==> src/rtl/uart_io_pkg.sv <==
// Shared types and constants for the uart_io serial console peripheral.
package uart_io_pkg;

  typedef enum logic [1:0] {
    IDLE,
    START,
    DATA,
    STOP
  } uart_state_e;

  localparam int unsigned UART_DATA_BITS = 8;

endpackage

==> src/rtl/io_fifo.sv <==
// Synchronous FIFO with first-word-fall-through read; push is accepted when full
// if a pop happens in the same cycle.
module io_fifo #(
  parameter int unsigned WIDTH = 8,
  parameter int unsigned DEPTH = 4
) (
  input  logic                     clk,
  input  logic                     rst,
  input  logic                     push_i,
  input  logic                     pop_i,
  input  logic [WIDTH-1:0]         wdata_i,
  output logic [WIDTH-1:0]         rdata_o,
  output logic [$clog2(DEPTH):0]   count_o,
  output logic                     full_o,
  output logic                     empty_o
);

  localparam int unsigned PTR_W = $clog2(DEPTH);
  localparam logic [PTR_W:0] FULL_CNT = (PTR_W+1)'(DEPTH);

  logic [WIDTH-1:0] mem_q [DEPTH];
  logic [PTR_W-1:0] wr_ptr_q, rd_ptr_q;
  logic [PTR_W:0]   count_q;
  logic             do_push, do_pop;

  assign empty_o = (count_q == '0);
  assign full_o  = (count_q == FULL_CNT);
  assign count_o = count_q;
  assign rdata_o = mem_q[rd_ptr_q];
  assign do_pop  = pop_i & ~empty_o;
  assign do_push = push_i & (~full_o | do_pop);

  always_ff @(posedge clk) begin
    if (do_push) mem_q[wr_ptr_q] <= wdata_i;
  end

  always_ff @(posedge clk or posedge rst) begin
    if (rst) begin
      wr_ptr_q <= '0;
      rd_ptr_q <= '0;
      count_q  <= '0;
    end else begin
      if (do_push) wr_ptr_q <= wr_ptr_q + PTR_W'(1);
      if (do_pop)  rd_ptr_q <= rd_ptr_q + PTR_W'(1);
      case ({do_push, do_pop})
        2'b10:   count_q <= count_q + (PTR_W+1)'(1);
        2'b01:   count_q <= count_q - (PTR_W+1)'(1);
        default: count_q <= count_q;
      endcase
    end
  end

endmodule

==> src/rtl/uart_io.sv <==
// 8N1 serial console: RX into a one-byte holding register for the CPU keyboard
// input, TX from the CPU display strobe through a small FIFO.
module uart_io
  import uart_io_pkg::*;
#(
  parameter int unsigned CLKS_PER_BIT = 104,
  parameter int unsigned TX_DEPTH     = 4
) (
  input  logic                      clk,
  input  logic                      rst,
  input  logic                      rx_i,
  output logic                      tx_o,
  output logic [UART_DATA_BITS-1:0] keyboard,
  output logic                      en_inp,
  input  logic                      inp_ack,
  input  logic [UART_DATA_BITS-1:0] display,
  input  logic                      en_out,
  output logic                      tx_busy,
  output logic                      tx_full,
  output logic                      rx_overrun
);

  localparam int unsigned CNT_W = $clog2(CLKS_PER_BIT);
  localparam logic [CNT_W-1:0] BIT_LAST  = CNT_W'(CLKS_PER_BIT - 1);
  localparam logic [CNT_W-1:0] HALF_LAST = CNT_W'(CLKS_PER_BIT / 2 - 1);
  localparam logic [2:0]       BIDX_LAST = 3'(UART_DATA_BITS - 1);

  // RX synchroniser
  logic rx_meta_q, rx_s_q;

  always_ff @(posedge clk or posedge rst) begin
    if (rst) begin
      rx_meta_q <= 1'b1;
      rx_s_q    <= 1'b1;
    end else begin
      rx_meta_q <= rx_i;
      rx_s_q    <= rx_meta_q;
    end
  end

  uart_state_e               rx_state_q;
  logic [CNT_W-1:0]          rx_cnt_q;
  logic [2:0]                rx_bit_q;
  logic [UART_DATA_BITS-1:0] rx_shift_q;
  logic                      rx_ferr_q;
  logic                      rx_valid_q;

  // After the START check the timer restarts, so every later sample lands a
  // whole bit period after the mid-start sample.
  always_ff @(posedge clk or posedge rst) begin
    if (rst) begin
      rx_state_q <= IDLE;
      rx_cnt_q   <= '0;
      rx_bit_q   <= '0;
      rx_shift_q <= '0;
      rx_ferr_q  <= 1'b0;
      rx_valid_q <= 1'b0;
    end else begin
      rx_valid_q <= 1'b0;
      case (rx_state_q)
        IDLE: begin
          rx_cnt_q  <= '0;
          rx_ferr_q <= 1'b0;
          if (!rx_s_q) rx_state_q <= START;
        end
        START: begin
          if (rx_cnt_q == HALF_LAST) begin
            rx_cnt_q   <= '0;
            rx_bit_q   <= '0;
            rx_state_q <= rx_s_q ? IDLE : DATA;
          end else begin
            rx_cnt_q <= rx_cnt_q + CNT_W'(1);
          end
        end
        DATA: begin
          if (rx_cnt_q == BIT_LAST) begin
            rx_cnt_q   <= '0;
            rx_shift_q <= {rx_s_q, rx_shift_q[UART_DATA_BITS-1:1]};
            rx_bit_q   <= rx_bit_q + 3'd1;
            if (rx_bit_q == BIDX_LAST) rx_state_q <= STOP;
          end else begin
            rx_cnt_q <= rx_cnt_q + CNT_W'(1);
          end
        end
        STOP: begin
          if (rx_ferr_q) begin
            if (rx_s_q) rx_state_q <= IDLE;
          end else if (rx_cnt_q == BIT_LAST) begin
            rx_cnt_q <= '0;
            if (rx_s_q) begin
              rx_valid_q <= 1'b1;
              rx_state_q <= IDLE;
            end else begin
              rx_ferr_q <= 1'b1;
            end
          end else begin
            rx_cnt_q <= rx_cnt_q + CNT_W'(1);
          end
        end
        default: rx_state_q <= IDLE;
      endcase
    end
  end

  // Holding register toward the CPU
  logic [UART_DATA_BITS-1:0] keyboard_q;
  logic                      en_inp_q;
  logic                      rx_overrun_q;

  always_ff @(posedge clk or posedge rst) begin
    if (rst) begin
      keyboard_q   <= '0;
      en_inp_q     <= 1'b0;
      rx_overrun_q <= 1'b0;
    end else if (rx_valid_q) begin
      if (!en_inp_q || inp_ack) begin
        keyboard_q   <= rx_shift_q;
        en_inp_q     <= 1'b1;
        rx_overrun_q <= 1'b0;
      end else begin
        rx_overrun_q <= 1'b1;
      end
    end else if (inp_ack && en_inp_q) begin
      en_inp_q     <= 1'b0;
      rx_overrun_q <= 1'b0;
    end
  end

  assign keyboard   = keyboard_q;
  assign en_inp     = en_inp_q;
  assign rx_overrun = rx_overrun_q;

  // TX capture and FIFO
  logic                        en_out_q;
  logic                        tx_push, tx_pop;
  logic [UART_DATA_BITS-1:0]   fifo_rdata;
  logic [$clog2(TX_DEPTH):0]   fifo_count;
  logic                        fifo_full, fifo_empty;

  uart_state_e               tx_state_q;
  logic [CNT_W-1:0]          tx_cnt_q;
  logic [2:0]                tx_bit_q;
  logic [UART_DATA_BITS-1:0] tx_shift_q;
  logic                      tx_q;
  logic                      tx_busy_q;

  assign tx_push = en_out & ~en_out_q;
  assign tx_pop  = (tx_state_q == IDLE) & ~fifo_empty;

  io_fifo #(
    .WIDTH (UART_DATA_BITS),
    .DEPTH (TX_DEPTH)
  ) u_tx_fifo (
    .clk     (clk),
    .rst     (rst),
    .push_i  (tx_push),
    .pop_i   (tx_pop),
    .wdata_i (display),
    .rdata_o (fifo_rdata),
    .count_o (fifo_count),
    .full_o  (fifo_full),
    .empty_o (fifo_empty)
  );

  always_ff @(posedge clk or posedge rst) begin
    if (rst) begin
      en_out_q   <= 1'b0;
      tx_state_q <= IDLE;
      tx_cnt_q   <= '0;
      tx_bit_q   <= '0;
      tx_shift_q <= '0;
      tx_q       <= 1'b1;
      tx_busy_q  <= 1'b0;
    end else begin
      en_out_q  <= en_out;
      tx_busy_q <= (tx_state_q != IDLE) | (fifo_count != '0);
      case (tx_state_q)
        IDLE: begin
          tx_cnt_q <= '0;
          tx_q     <= 1'b1;
          if (!fifo_empty) begin
            tx_shift_q <= fifo_rdata;
            tx_q       <= 1'b0;
            tx_state_q <= START;
          end
        end
        START: begin
          if (tx_cnt_q == BIT_LAST) begin
            tx_cnt_q   <= '0;
            tx_bit_q   <= '0;
            tx_q       <= tx_shift_q[0];
            tx_shift_q <= {1'b0, tx_shift_q[UART_DATA_BITS-1:1]};
            tx_state_q <= DATA;
          end else begin
            tx_cnt_q <= tx_cnt_q + CNT_W'(1);
          end
        end
        DATA: begin
          if (tx_cnt_q == BIT_LAST) begin
            tx_cnt_q <= '0;
            tx_bit_q <= tx_bit_q + 3'd1;
            if (tx_bit_q == BIDX_LAST) begin
              tx_q       <= 1'b1;
              tx_state_q <= STOP;
            end else begin
              tx_q       <= tx_shift_q[0];
              tx_shift_q <= {1'b0, tx_shift_q[UART_DATA_BITS-1:1]};
            end
          end else begin
            tx_cnt_q <= tx_cnt_q + CNT_W'(1);
          end
        end
        STOP: begin
          if (tx_cnt_q == BIT_LAST) begin
            tx_cnt_q   <= '0;
            tx_state_q <= IDLE;
          end else begin
            tx_cnt_q <= tx_cnt_q + CNT_W'(1);
          end
        end
        default: tx_state_q <= IDLE;
      endcase
    end
  end

  assign tx_o    = tx_q;
  assign tx_busy = tx_busy_q;
  assign tx_full = fifo_full;

endmodule

==> config.mk <==
export PLATFORM = asap7
export DESIGN_NAME = uart_io
export DESIGN_NICKNAME = d
export VERILOG_FILES = /design/src/rtl/uart_io_pkg.sv /design/src/rtl/io_fifo.sv /design/src/rtl/uart_io.sv
export SDC_FILE = /design/constraint.sdc
export NUM_CORES = 1
export LEC_CHECK = 0
export ABC_AREA = 1
export BUFFER_PORTS_ARGS = -buffer_cell BUFx2_ASAP7_75t_R
export CAP_MARGIN = 30
export CELL_PAD_IN_SITES_DETAIL_PLACEMENT = 1
export CELL_PAD_IN_SITES_GLOBAL_PLACEMENT = 1
export CORE_ASPECT_RATIO = 0.5
export CORE_MARGIN = 1
export CORE_UTILIZATION = 40
export CORNER = TC
export CTS_CLUSTER_SIZE = 24
export DETAILED_ROUTE_END_ITERATION = 8
export PLACE_DENSITY_LB_ADDON = 0.1
export SYNTH_ARGS = -nofsm -noshare
export SYNTH_HDL_FRONTEND = slang
export SYNTH_SLANG_ARGS = --single-unit
==> constraint.sdc <==
# times in ps, capacitances in fF
create_clock -name clk -period 400 [get_ports clk]
set_input_delay 40 -clock clk [delete_from_list [all_inputs] [get_ports clk]]
set_output_delay 40 -clock clk [all_outputs]
set_load 10 [all_outputs]
==> summary.txt, run 1 <==
Pwr
  • IR drop worst, VDD: 3181 uV
  • Total power: 1.087 mW
  • Leak Pwr: 58.39 nW
  • PwrDens: 13,250 nW/um2

Final layout
  • Register area: 33.59 um2
  • Multi-input gate area: 34.74 um2
  • # fillers: 1,139
  • Share of cells above drive strength 1: 0.1672
  • Diodes inserted: 0
  • Nets: 636
  • Layout area overhead: 11.79%
  • Util after Layout: 0.4544

Clocking
  • Clock Latency Late Sink: 68 ps
  • Root Buffer: BUFx4
  • TritonCTS sink count: 96
  • Clock buffer count from CTS: 9
  • Post-CTS Setup Bufs: 0
  • CTS Buffer Depth: 2
  • CTS H-Tree Depth: 3
  • Clock slew at reported path FFs: 31 ps
  • TritonCTS clock tree: built

Route
  • DR WL/cell: 1.679 um
  • Pre-Repair DR Iteration Count: 2
  • DR vias: 4,377
  • Drt drc: 0
  • Vias per cell: 6.271
  • Antenna viol nets, final: 0
  • Routed WL: 1172 um
  • Initial drt markers: 68

Synthesis
  • Cell Area, Synth: 73.43 um2
  • Ys async rst share: 0.6667
  • Post-Syn Instances: 518
  • Yosys reg bits: 96
  • Ys Warns: 1
  • Synth area leader: DFFASRHQNx1
  • Ys flop type: DFFASRHQNx1
  • Synth top area cells: DFFASRHQNx1 33%, DFFHQNx1 13%, OAI21x1 10%
  • Netlist cell types: 35
  • Most common cell in the netlist: NOR2x1
  • Yosys top cell area share: 0.3304
  • Avg Cell Area, Syn: 0.1417 um2
  • Sequential area share after synthesis: 0.4575
  • Synth cell count leaders: 83 x NOR2x1, 73 x INVx1, 65 x OAI21x1, 64 x DFFASRHQNx1, 46 x AOI21x1

Hold path
  • Hold WC Path Type: input port to async pin

STA
  • Rel. slew slack: 0.5155
  • Clock skew: 5.025 ps
  • Fmax: 2951 MHz
  • Max-slew violation count: 0
  • Final setup vio count: 0
  • Fin crit share: 0.8470
  • Setup TNS: 0 ps
  • Final Hold Fails: 0
  • RSZ-0062 raised after global routing: false
  • Worst slew pin tran: 155.0 ps
  • Final critical-path required period: 338.8 ps

Status
  • Outcome: complete, no violations

GRT
  • Vias in the first global route: 4,365
  • Gr usage total: 0.06307
  • First-pass GRT wire length: 2025 um
  • M2 Resource Use GR: 0.1454
  • Largest net degree at the start of global routing: 34
  • GRT overflow: 0
  • Gr busiest metal: M2
  • M3 usage: 0.1275
  • M4 usage: 0.02278

Worst setup path
  • CP arrival: 399 ps
  • Worst setup EP type: register
  • Crit-path slowest cell: DFFASRHQNx1
  • Buf/Inv on CP: 1
  • Worst Path Required: 460 ps
  • Critical Path Fanout Max: 9
  • R2R Setup Slk: 61 ps
  • Largest stage delay, worst path: 88 ps
  • Critical-path cell list: NAND2x2, OAI21x1, NAND2x1, INVx1, NAND2x1, OAI21x1
  • Crit-path leading delay family: simple AND/OR/NAND/NOR gates
  • CP Launch Type: register
  • Crit path kind: register to register

Die
  • Core box area: 180.6 um2
  • Die Ht: 11.58 um
  • # rows: 35
  • Die width: 21.16 um
  • Die area: 245.0 um2
  • Io pins: 26
  • Initial Utilization: 0.4065

Placed design
  • DP HPWL: 861.1 um
  • PortBufs: 25
  • Routability-driven placement congestion ratio: 0.5134

Job
  • Max_cap viols: 0
[power by group]
part,total (mW),internal [mW],switching [mW],leakage [nW]
sequential,0.435,0.372,0.0629,17.9
combinational,0.459,0.174,0.285,37.7
clock,0.194,0.0916,0.102,2.84
total,1.09,0.638,0.450,58.4
[metal layers]
layer / share of wire / routed length, um
M4: 0.040 / 47
M5: 0.015 / 18
M7: 0 / 0
M2: 0.45 / 528
M6: 0 / 0
M3: 0.49 / 578
[what timing repair did]
action	4_1_cts	5_1_grt
resized for setup	0	0
hold buffers	14	1
endpoints found under the hold margin	35	1
[kinds of logic (layout without fill, tap and decap cells)]
group / after synthesis / count (layout) / share of synthesized area
simple gates: 160 / 160 / 0.2101
compound gates: 160 / 160 / 0.2391
buf+inv: 90 / 137 / 0.06871
flops: 96 / 96 / 0.4575
other cells: 1 / 64 / 0.0005957
xor+xnor: 11 / 11 / 0.02403
[sequential cells by signal, indices dropped and copies added, names as in the netlist]
name	flops
tx_shift_q	8
u_tx_fifo.rd_ptr_q	2
en_inp	1
tx_state_q	2
u_tx_fifo.wr_ptr_q	2
rx_shift_q	8
rx_bit_q	3
rx_ferr_q	1
rx_s_q	1
rx_cnt_q	7
rx_valid_q	1
u_tx_fifo.mem_q	32
tx_o	1
keyboard	8
rx_overrun	1
rx_state_q	2
tx_bit_q	3
rx_meta_q	1
u_tx_fifo.count_o	3
en_out_q	1
tx_busy	1
tx_cnt_q	7
[through the flow]
step                      setup WS, ps  hold slack (ps)  cells  area (um2)
after CTS                        61.08           0.8718    697       82.01
after global placement           74.60            45.66    667       78.86
final                            61.18            3.798    698       82.09
after global routing             48.42            3.788    698       82.09
after floorplan                  95.99            29.62    581       76.18
after detailed placement         70.70            45.87    667       78.86
[path summary, 6_finish.rpt]
| check | cells past startpoint | endpoint | startpoint |
|---|---|---|---|
| worst max-delay path | 6 | tx_shift_q[3] | tx_state_q[0] |
| worst min-delay path | 2 | rx_bit_q[0] | rst |
| worst max register to register | 6 | tx_shift_q[3] | tx_state_q[0] |
| worst min register to register | 1 | rx_s_q | rx_meta_q |
| max in group asynchronous | 3 | keyboard[3] | rst |
| min in group clk | 4 | u_tx_fifo.mem_q[3][0] | display[0] |
[placed cells by master, fill, tap and decap left out, types with 3 or more instances in the layout]
cell type and count:
OAI21x1 65, INVx1 72, AO21x2 4, DFFASRHQNx1 64
TIEHIx1 64, DFFHQNx1 32, BUFx3 6, AND3x1 6
NOR2x1 83, NAND2x1 37, BUFx4 9, AO21x1 36
AOI21x1 46, NAND3x1 3, NOR3x1 5, XOR2x2 9
AND2x2 10, BUFx2 40, OA21x2 5, NAND2x2 3
OR3x1 4
[layout make-up]
type / instances / share of cell area
well taps: 70 / 0.02487
clock buffers: 12 / 0.02149
flip-flops and latches: 96 / 0.4092
clock inverters: 4 / 0.004440
inverters: 75 / 0.04067
repair buffers: 46 / 0.04192
tie cells: 64 / 0.03410
multi-input cells: 331 / 0.4233
Power figures use the tool's default switching activity.
==> inputs of run 2 (changes only) <==
ABC_AREA = 0   (was 1)
clock period = 320 ps   (was 400 ps; I/O delays follow)
==> summary.txt, run 2 <==
Status
  • Outcome: complete, no violations

Pwr
  • Combinational power share: 0.244
  • PwrDens: 11,340 nW/um2
  • Part of the power in registers: 0.513
  • Clock network fraction of total power: 0.243
  • Total power: 0.8882 mW
  • Pint: 0.6211 mW
  • Switching Fraction: 0.3006
  • Leak Pwr: 63.58 nW
  • Sw Pwr: 0.2670 mW
  • IR drop worst, VDD: 3809 uV

Synthesis
  • Yosys top cell area share: 0.3457
  • Synth area leader: DFFASRHQNx1
  • Ys flop type: DFFASRHQNx1
  • Sequential area share after synthesis: 0.4786
  • Avg Cell Area, Syn: 0.1441 um2
  • Netlist cell types: 40
  • Synth top area cells: DFFASRHQNx1 35%, DFFHQNx1 13%, NAND2x1 6.6%
  • Synth cell count leaders: 64 x DFFASRHQNx1, 61 x INVx1, 53 x NAND2x1, 34 x OA21x2, 32 x DFFHQNx1
  • Ys async rst share: 0.6667
  • Yosys reg bits: 96
  • Cell Area, Synth: 70.19 um2
  • Ys Warns: 1
  • Post-Syn Instances: 487
  • Most common cell in the netlist: DFFASRHQNx1

Route
  • Initial drt markers: 92
  • DR WL/cell: 1.751 um
  • Vias per cell: 6.566
  • Routed WL: 1166 um
  • DR vias: 4,373
  • Pre-Repair DR Iteration Count: 3
  • Drt drc: 0
  • Antenna viol nets, final: 0

Die
  • # rows: 34
  • Core box area: 171.5 um2
  • Die width: 20.73 um
  • Die area: 235.7 um2
  • Io pins: 26
  • Initial Utilization: 0.4092
  • Die Ht: 11.37 um

Worst setup path
  • Crit path kind: register to register
  • FF-to-FF End: tx_shift_q[3]
  • R2R depth: 5
  • Worst Path Required: 370 ps
  • Worst r2r src: tx_cnt_q[0]
  • CP arrival: 337 ps
  • Worst setup EP type: register
  • R2R Setup Slk: 33 ps
  • Critical Path Fanout Max: 11
  • CP Launch Type: register

STA
  • Clock skew: 4.692 ps
  • Final critical-path required period: 286.9 ps
  • Final setup vio count: 0
  • Fmax: 3486 MHz
  • RSZ-0062 raised after global routing: false
  • Fin crit share: 0.8965
  • Worst slew pin tran: 113.8 ps
  • Max-slew violation count: 0
  • Setup TNS: 0 ps
  • Rel. slew slack: 0.6444
  • Final Hold Fails: 0

Placed design
  • Post-Place Cells: 632
  • PortBufs: 25
  • DP HPWL: 791.3 um
  • Routability-driven placement congestion ratio: 0.5231
  • Placement Cell Area: 75.20 um2

Clocking
  • Post-CTS sizing: 0
  • Clock Latency Late Sink: 67 ps
  • CTS H-Tree Depth: 3
  • TritonCTS sink count: 96
  • Post-CTS Setup Bufs: 0
  • Root Buffer: BUFx4
  • Clock buffer count from CTS: 9
  • CTS Buffer Depth: 2
  • Clock slew at reported path FFs: 28 ps
  • TritonCTS clock tree: built
  • Hold Buf Count CTS: 18

Final layout
  • Diodes inserted: 0
  • Post-route cell area: 78.35 um2
  • Nets: 606
  • Share of cells above drive strength 1: 0.2977
  • Layout area overhead: 11.63%
  • Non-Filler Instances: 666
  • Util after Layout: 0.4568
  • Most frequent cells in the layout: 64 x DFFASRHQNx1, 64 x TIEHIx1, 60 x INVx1, 53 x NAND2x1, 45 x BUFx2
  • Max FFs per register: 32
  • Biggest register: u_tx_fifo.mem_q

Hold path
  • Hold Path Origin: display[0]
  • Hold Path End: u_tx_fifo.mem_q[0][0]
  • Hold WC Path Type: input port to register
  • Hold Path Depth: 3

GRT
  • Gr usage total: 0.06537
  • Vias in the first global route: 4,310
  • First-pass GRT wire length: 1972 um
  • GRT overflow: 0
  • Largest net degree at the start of global routing: 33

Job
  • Max_cap viols: 0
-- run 2: cell count changes after synthesis, sizes merged, moves of 10 or more --
cell	change
INV	-14
AND3	+20
OA21	+29
OAI21	-55
AOI21	-33
NOR2	-54
OR3	+10
NAND2	+15
OA211	+17
-- run 2: worst max-delay path, stage by stage (launching register included) --
cell         delay [ps]
DFFASRHQNx1          81
NOR3x1               32
AND5x2               43
MAJx2                46
NAND2x2              35
AO21x2               29
-- run 2: cell families after synthesis --
logic type      share of synthesized area
buf+inv                           0.07644
compound gates                     0.1851
xor+xnor                          0.02971
fa+ha+maj                        0.001870
flops                              0.4786
other cells                     0.0006232
simple gates                       0.2277
-- run 2: final cells by class --
cell class | instances | area (um2)
clock buffer | 15 | 1.735
clock inverter | 1 | 0.1021
fill | 1107 | 93.17
inverter | 61 | 2.683
multi-input combinational | 305 | 31.19
sequential | 96 | 33.59
tap | 68 | 1.983
tie | 64 | 2.799
timing repair buffer | 56 | 4.272
-- run 2: worst max-delay path by stage --
| stage | startpoint | endpoint | slack, ps | cells past startpoint |
|---|---|---|---|---|
| 6_report | tx_cnt_q[0] | tx_shift_q[3] | 33 | 5 |
| 5_1_grt | tx_cnt_q[0] | tx_shift_q[3] | 21 | 5 |
| 4_1_cts | tx_cnt_q[0] | tx_shift_q[2] | 32 | 5 |
| 3_5_place_dp | tx_cnt_q[0] | tx_shift_q[4] | 38 | 5 |
| 3_3_place_gp | tx_cnt_q[0] | tx_shift_q[2] | 40 | 5 |
| 2_1_floorplan | rst | rx_meta_q | 39 | 1 |
-- run 2: power groups by stage --
stage | Clock, mW | Sequential, mW | Combinational (mW)
after floorplan | 0 | 0.462 | 0.205
after global placement | 0 | 0.466 | 0.213
after detailed placement | 0 | 0.467 | 0.213
after CTS | 0.221 | 0.456 | 0.219
after global routing | 0.230 | 0.460 | 0.230
final | 0.216 | 0.455 | 0.217
-- run 2: layer usage --
metal  track usage  wire [um]  up-vias  share of wire
M5         0.01368         21        0          0.018
M7               0          0        -              0
M2          0.1435        513     2503           0.44
M6               0          0        0              0
M1               -          -     1765              -
M3          0.1363        582       83           0.50
M4         0.02433         49       22          0.042
-- run 2: metrics by stage --
| stage | hold WS, ps | setup WS, ps |
|---|---|---|
| 5_1_grt | 1.705 | 20.61 |
| 4_1_cts | 3.688 | 32.25 |
| 2_1_floorplan | 21.62 | 39.39 |
| 3_5_place_dp | 37.47 | 38.21 |
| 6_report | 6.276 | 33.13 |
| 3_3_place_gp | 37.42 | 39.77 |
==> inputs of run 3 (changes only) <==
clock period = 278 ps   (was 320 ps; I/O delays follow)
==> summary.txt, run 3 (synthesized netlist as in run 2, its figures left out) <==
Worst setup path
  • Critical Path Fanout Max: 11
  • Largest stage delay, worst path: 73 ps
  • CP Launch Type: register
  • CP arrival: 315 ps
  • Worst setup EP type: register
  • Critical-path cell list: NOR3x1, AND5x2, MAJx2, NAND2x2, AO21x2
  • Crit path kind: register to register
  • Worst Path Required: 327 ps
  • Crit-path slowest cell: DFFASRHQNx1

Final layout
  • Diodes inserted: 0
  • Layout area overhead: 16.39%
  • Nets: 646
  • Share of cells above drive strength 1: 0.3407
  • Max FFs per register: 32
  • Biggest register: u_tx_fifo.mem_q
  • Most frequent cells in the layout: 64 x DFFASRHQNx1, 64 x TIEHIx1, 60 x INVx1, 57 x BUFx2, 53 x NAND2x1
  • Util after Layout: 0.4763
  • Post-route cell area: 81.69 um2

Job
  • Max_cap viols: 0

GRT
  • M3 usage: 0.1331
  • Vias in the first global route: 4,376
  • M2 Resource Use GR: 0.1517
  • Largest net degree at the start of global routing: 34
  • Gr busiest metal: M2
  • Gr usage total: 0.06593
  • First-pass GRT wire length: 2012 um
  • M4 usage: 0.02401
  • GRT overflow: 0

STA
  • RSZ-0062 raised after global routing: false
  • Rel. slew slack: 0.5054
  • Fin crit share: 0.9573
  • Clock skew: 4.563 ps
  • Worst setup margin: 11.87 ps
  • Setup TNS: 0 ps
  • Final Hold Fails: 0
  • Fmax: 3758 MHz
  • Final setup vio count: 0
  • Max-slew violation count: 0
  • Worst slew pin tran: 158.3 ps
  • Final critical-path required period: 266.1 ps

Placed design
  • Setup WS pre-CTS: 7.602 ps
  • Placement Cell Area: 76.95 um2
  • Routability-driven placement congestion ratio: 0.5419
  • DP HPWL: 819.9 um
  • PortBufs: 25

Die
  • # rows: 34
  • Die area: 235.7 um2
  • Io pins: 26
  • Die Ht: 11.37 um
  • Initial Utilization: 0.4092
  • Die width: 20.73 um
  • Core box area: 171.5 um2

Pwr
  • PwrDens: 12,370 nW/um2
  • Total power: 1.011 mW
  • IR drop worst, VDD: 3224 uV
  • Leak Pwr: 70.32 nW

Clocking
  • TritonCTS sink count: 96
  • Clock slew at reported path FFs: 30 ps
  • Post-CTS sizing: 0
  • TritonCTS clock tree: built
  • Root Buffer: BUFx4
  • CTS H-Tree Depth: 3
  • Clock Latency Late Sink: 66 ps
  • Clock buffer count from CTS: 9
  • CTS Buffer Depth: 2

Route
  • Antenna viol nets, final: 0
  • Routed WL: 1210 um
  • Pre-Repair DR Iteration Count: 3
  • DR WL/cell: 1.716 um
  • DR vias: 4,578
  • Drt drc: 0
  • Vias per cell: 6.494
  • Initial drt markers: 126

Hold path
  • Hold WC Path Type: input port to async pin

Status
  • Outcome: complete, no violations
[run 3: cell types whose count changed in the layout (fill, tap and decap cells not counted), sizes merged]
cell	change
BUF	+37
INV	+2
[run 3: worst paths after layout]
path,from,end,slack (ps),cells after the start
max reg2reg,tx_cnt_q[2],tx_shift_q[2],12,5
max,tx_cnt_q[2],tx_shift_q[2],12,5
min in group clk,rx_i,rx_meta_q,9,4
min,rst,keyboard[0],8,3
min reg2reg,rx_meta_q,rx_s_q,49,1
max in group asynchronous,rst,u_tx_fifo.rd_ptr_q[1],170,4
[run 3: metal layers]
metal | part of all wire | wire length, um
M3 | 0.48 | 584
M7 | 0 | 0
M2 | 0.46 | 558
M4 | 0.039 | 47
M6 | 0 | 0
M5 | 0.017 | 20
[run 3: worst max-delay path: cells and delay by family, from the launching register on]
kind	cells	cell delay (ps)
DFF	1	73
and+or+nand+nor	3	99
adders and majority gates	1	45
AOI/OAI and AO/OA	1	29
[run 3: power by group]
group          leakage, nW  internal, mW  switching, mW
registers             17.7         0.457         0.0653
logic                 51.0         0.161          0.113
clock network         1.69        0.0793          0.136
total                 70.3         0.697          0.314
[run 3: stage by stage]
step,hold WS (ps),instances
finish,8.450,705
global route,4.766,705
CTS,0.2562,690
detailed placement,33.33,648
global placement,33.44,648
floorplan,17.42,550
[run 3: what timing repair did]
action                                  in CTS  in global routing
hold buffers                                27                  4
setup buffers                                0                 11
endpoints found under the setup margin       0                 11
hold endpoints to repair                    64                  8
[run 3: final cells by class]
class                      count  area, um2
clock buffer                  12      1.196
clock inverter                 3     0.2624
fill                        1138      89.83
inverter                      61      2.683
multi-input combinational    305      31.19
sequential                    96      33.59
tap                           68      1.983
tie                           64      2.799
timing repair buffer          96      7.990
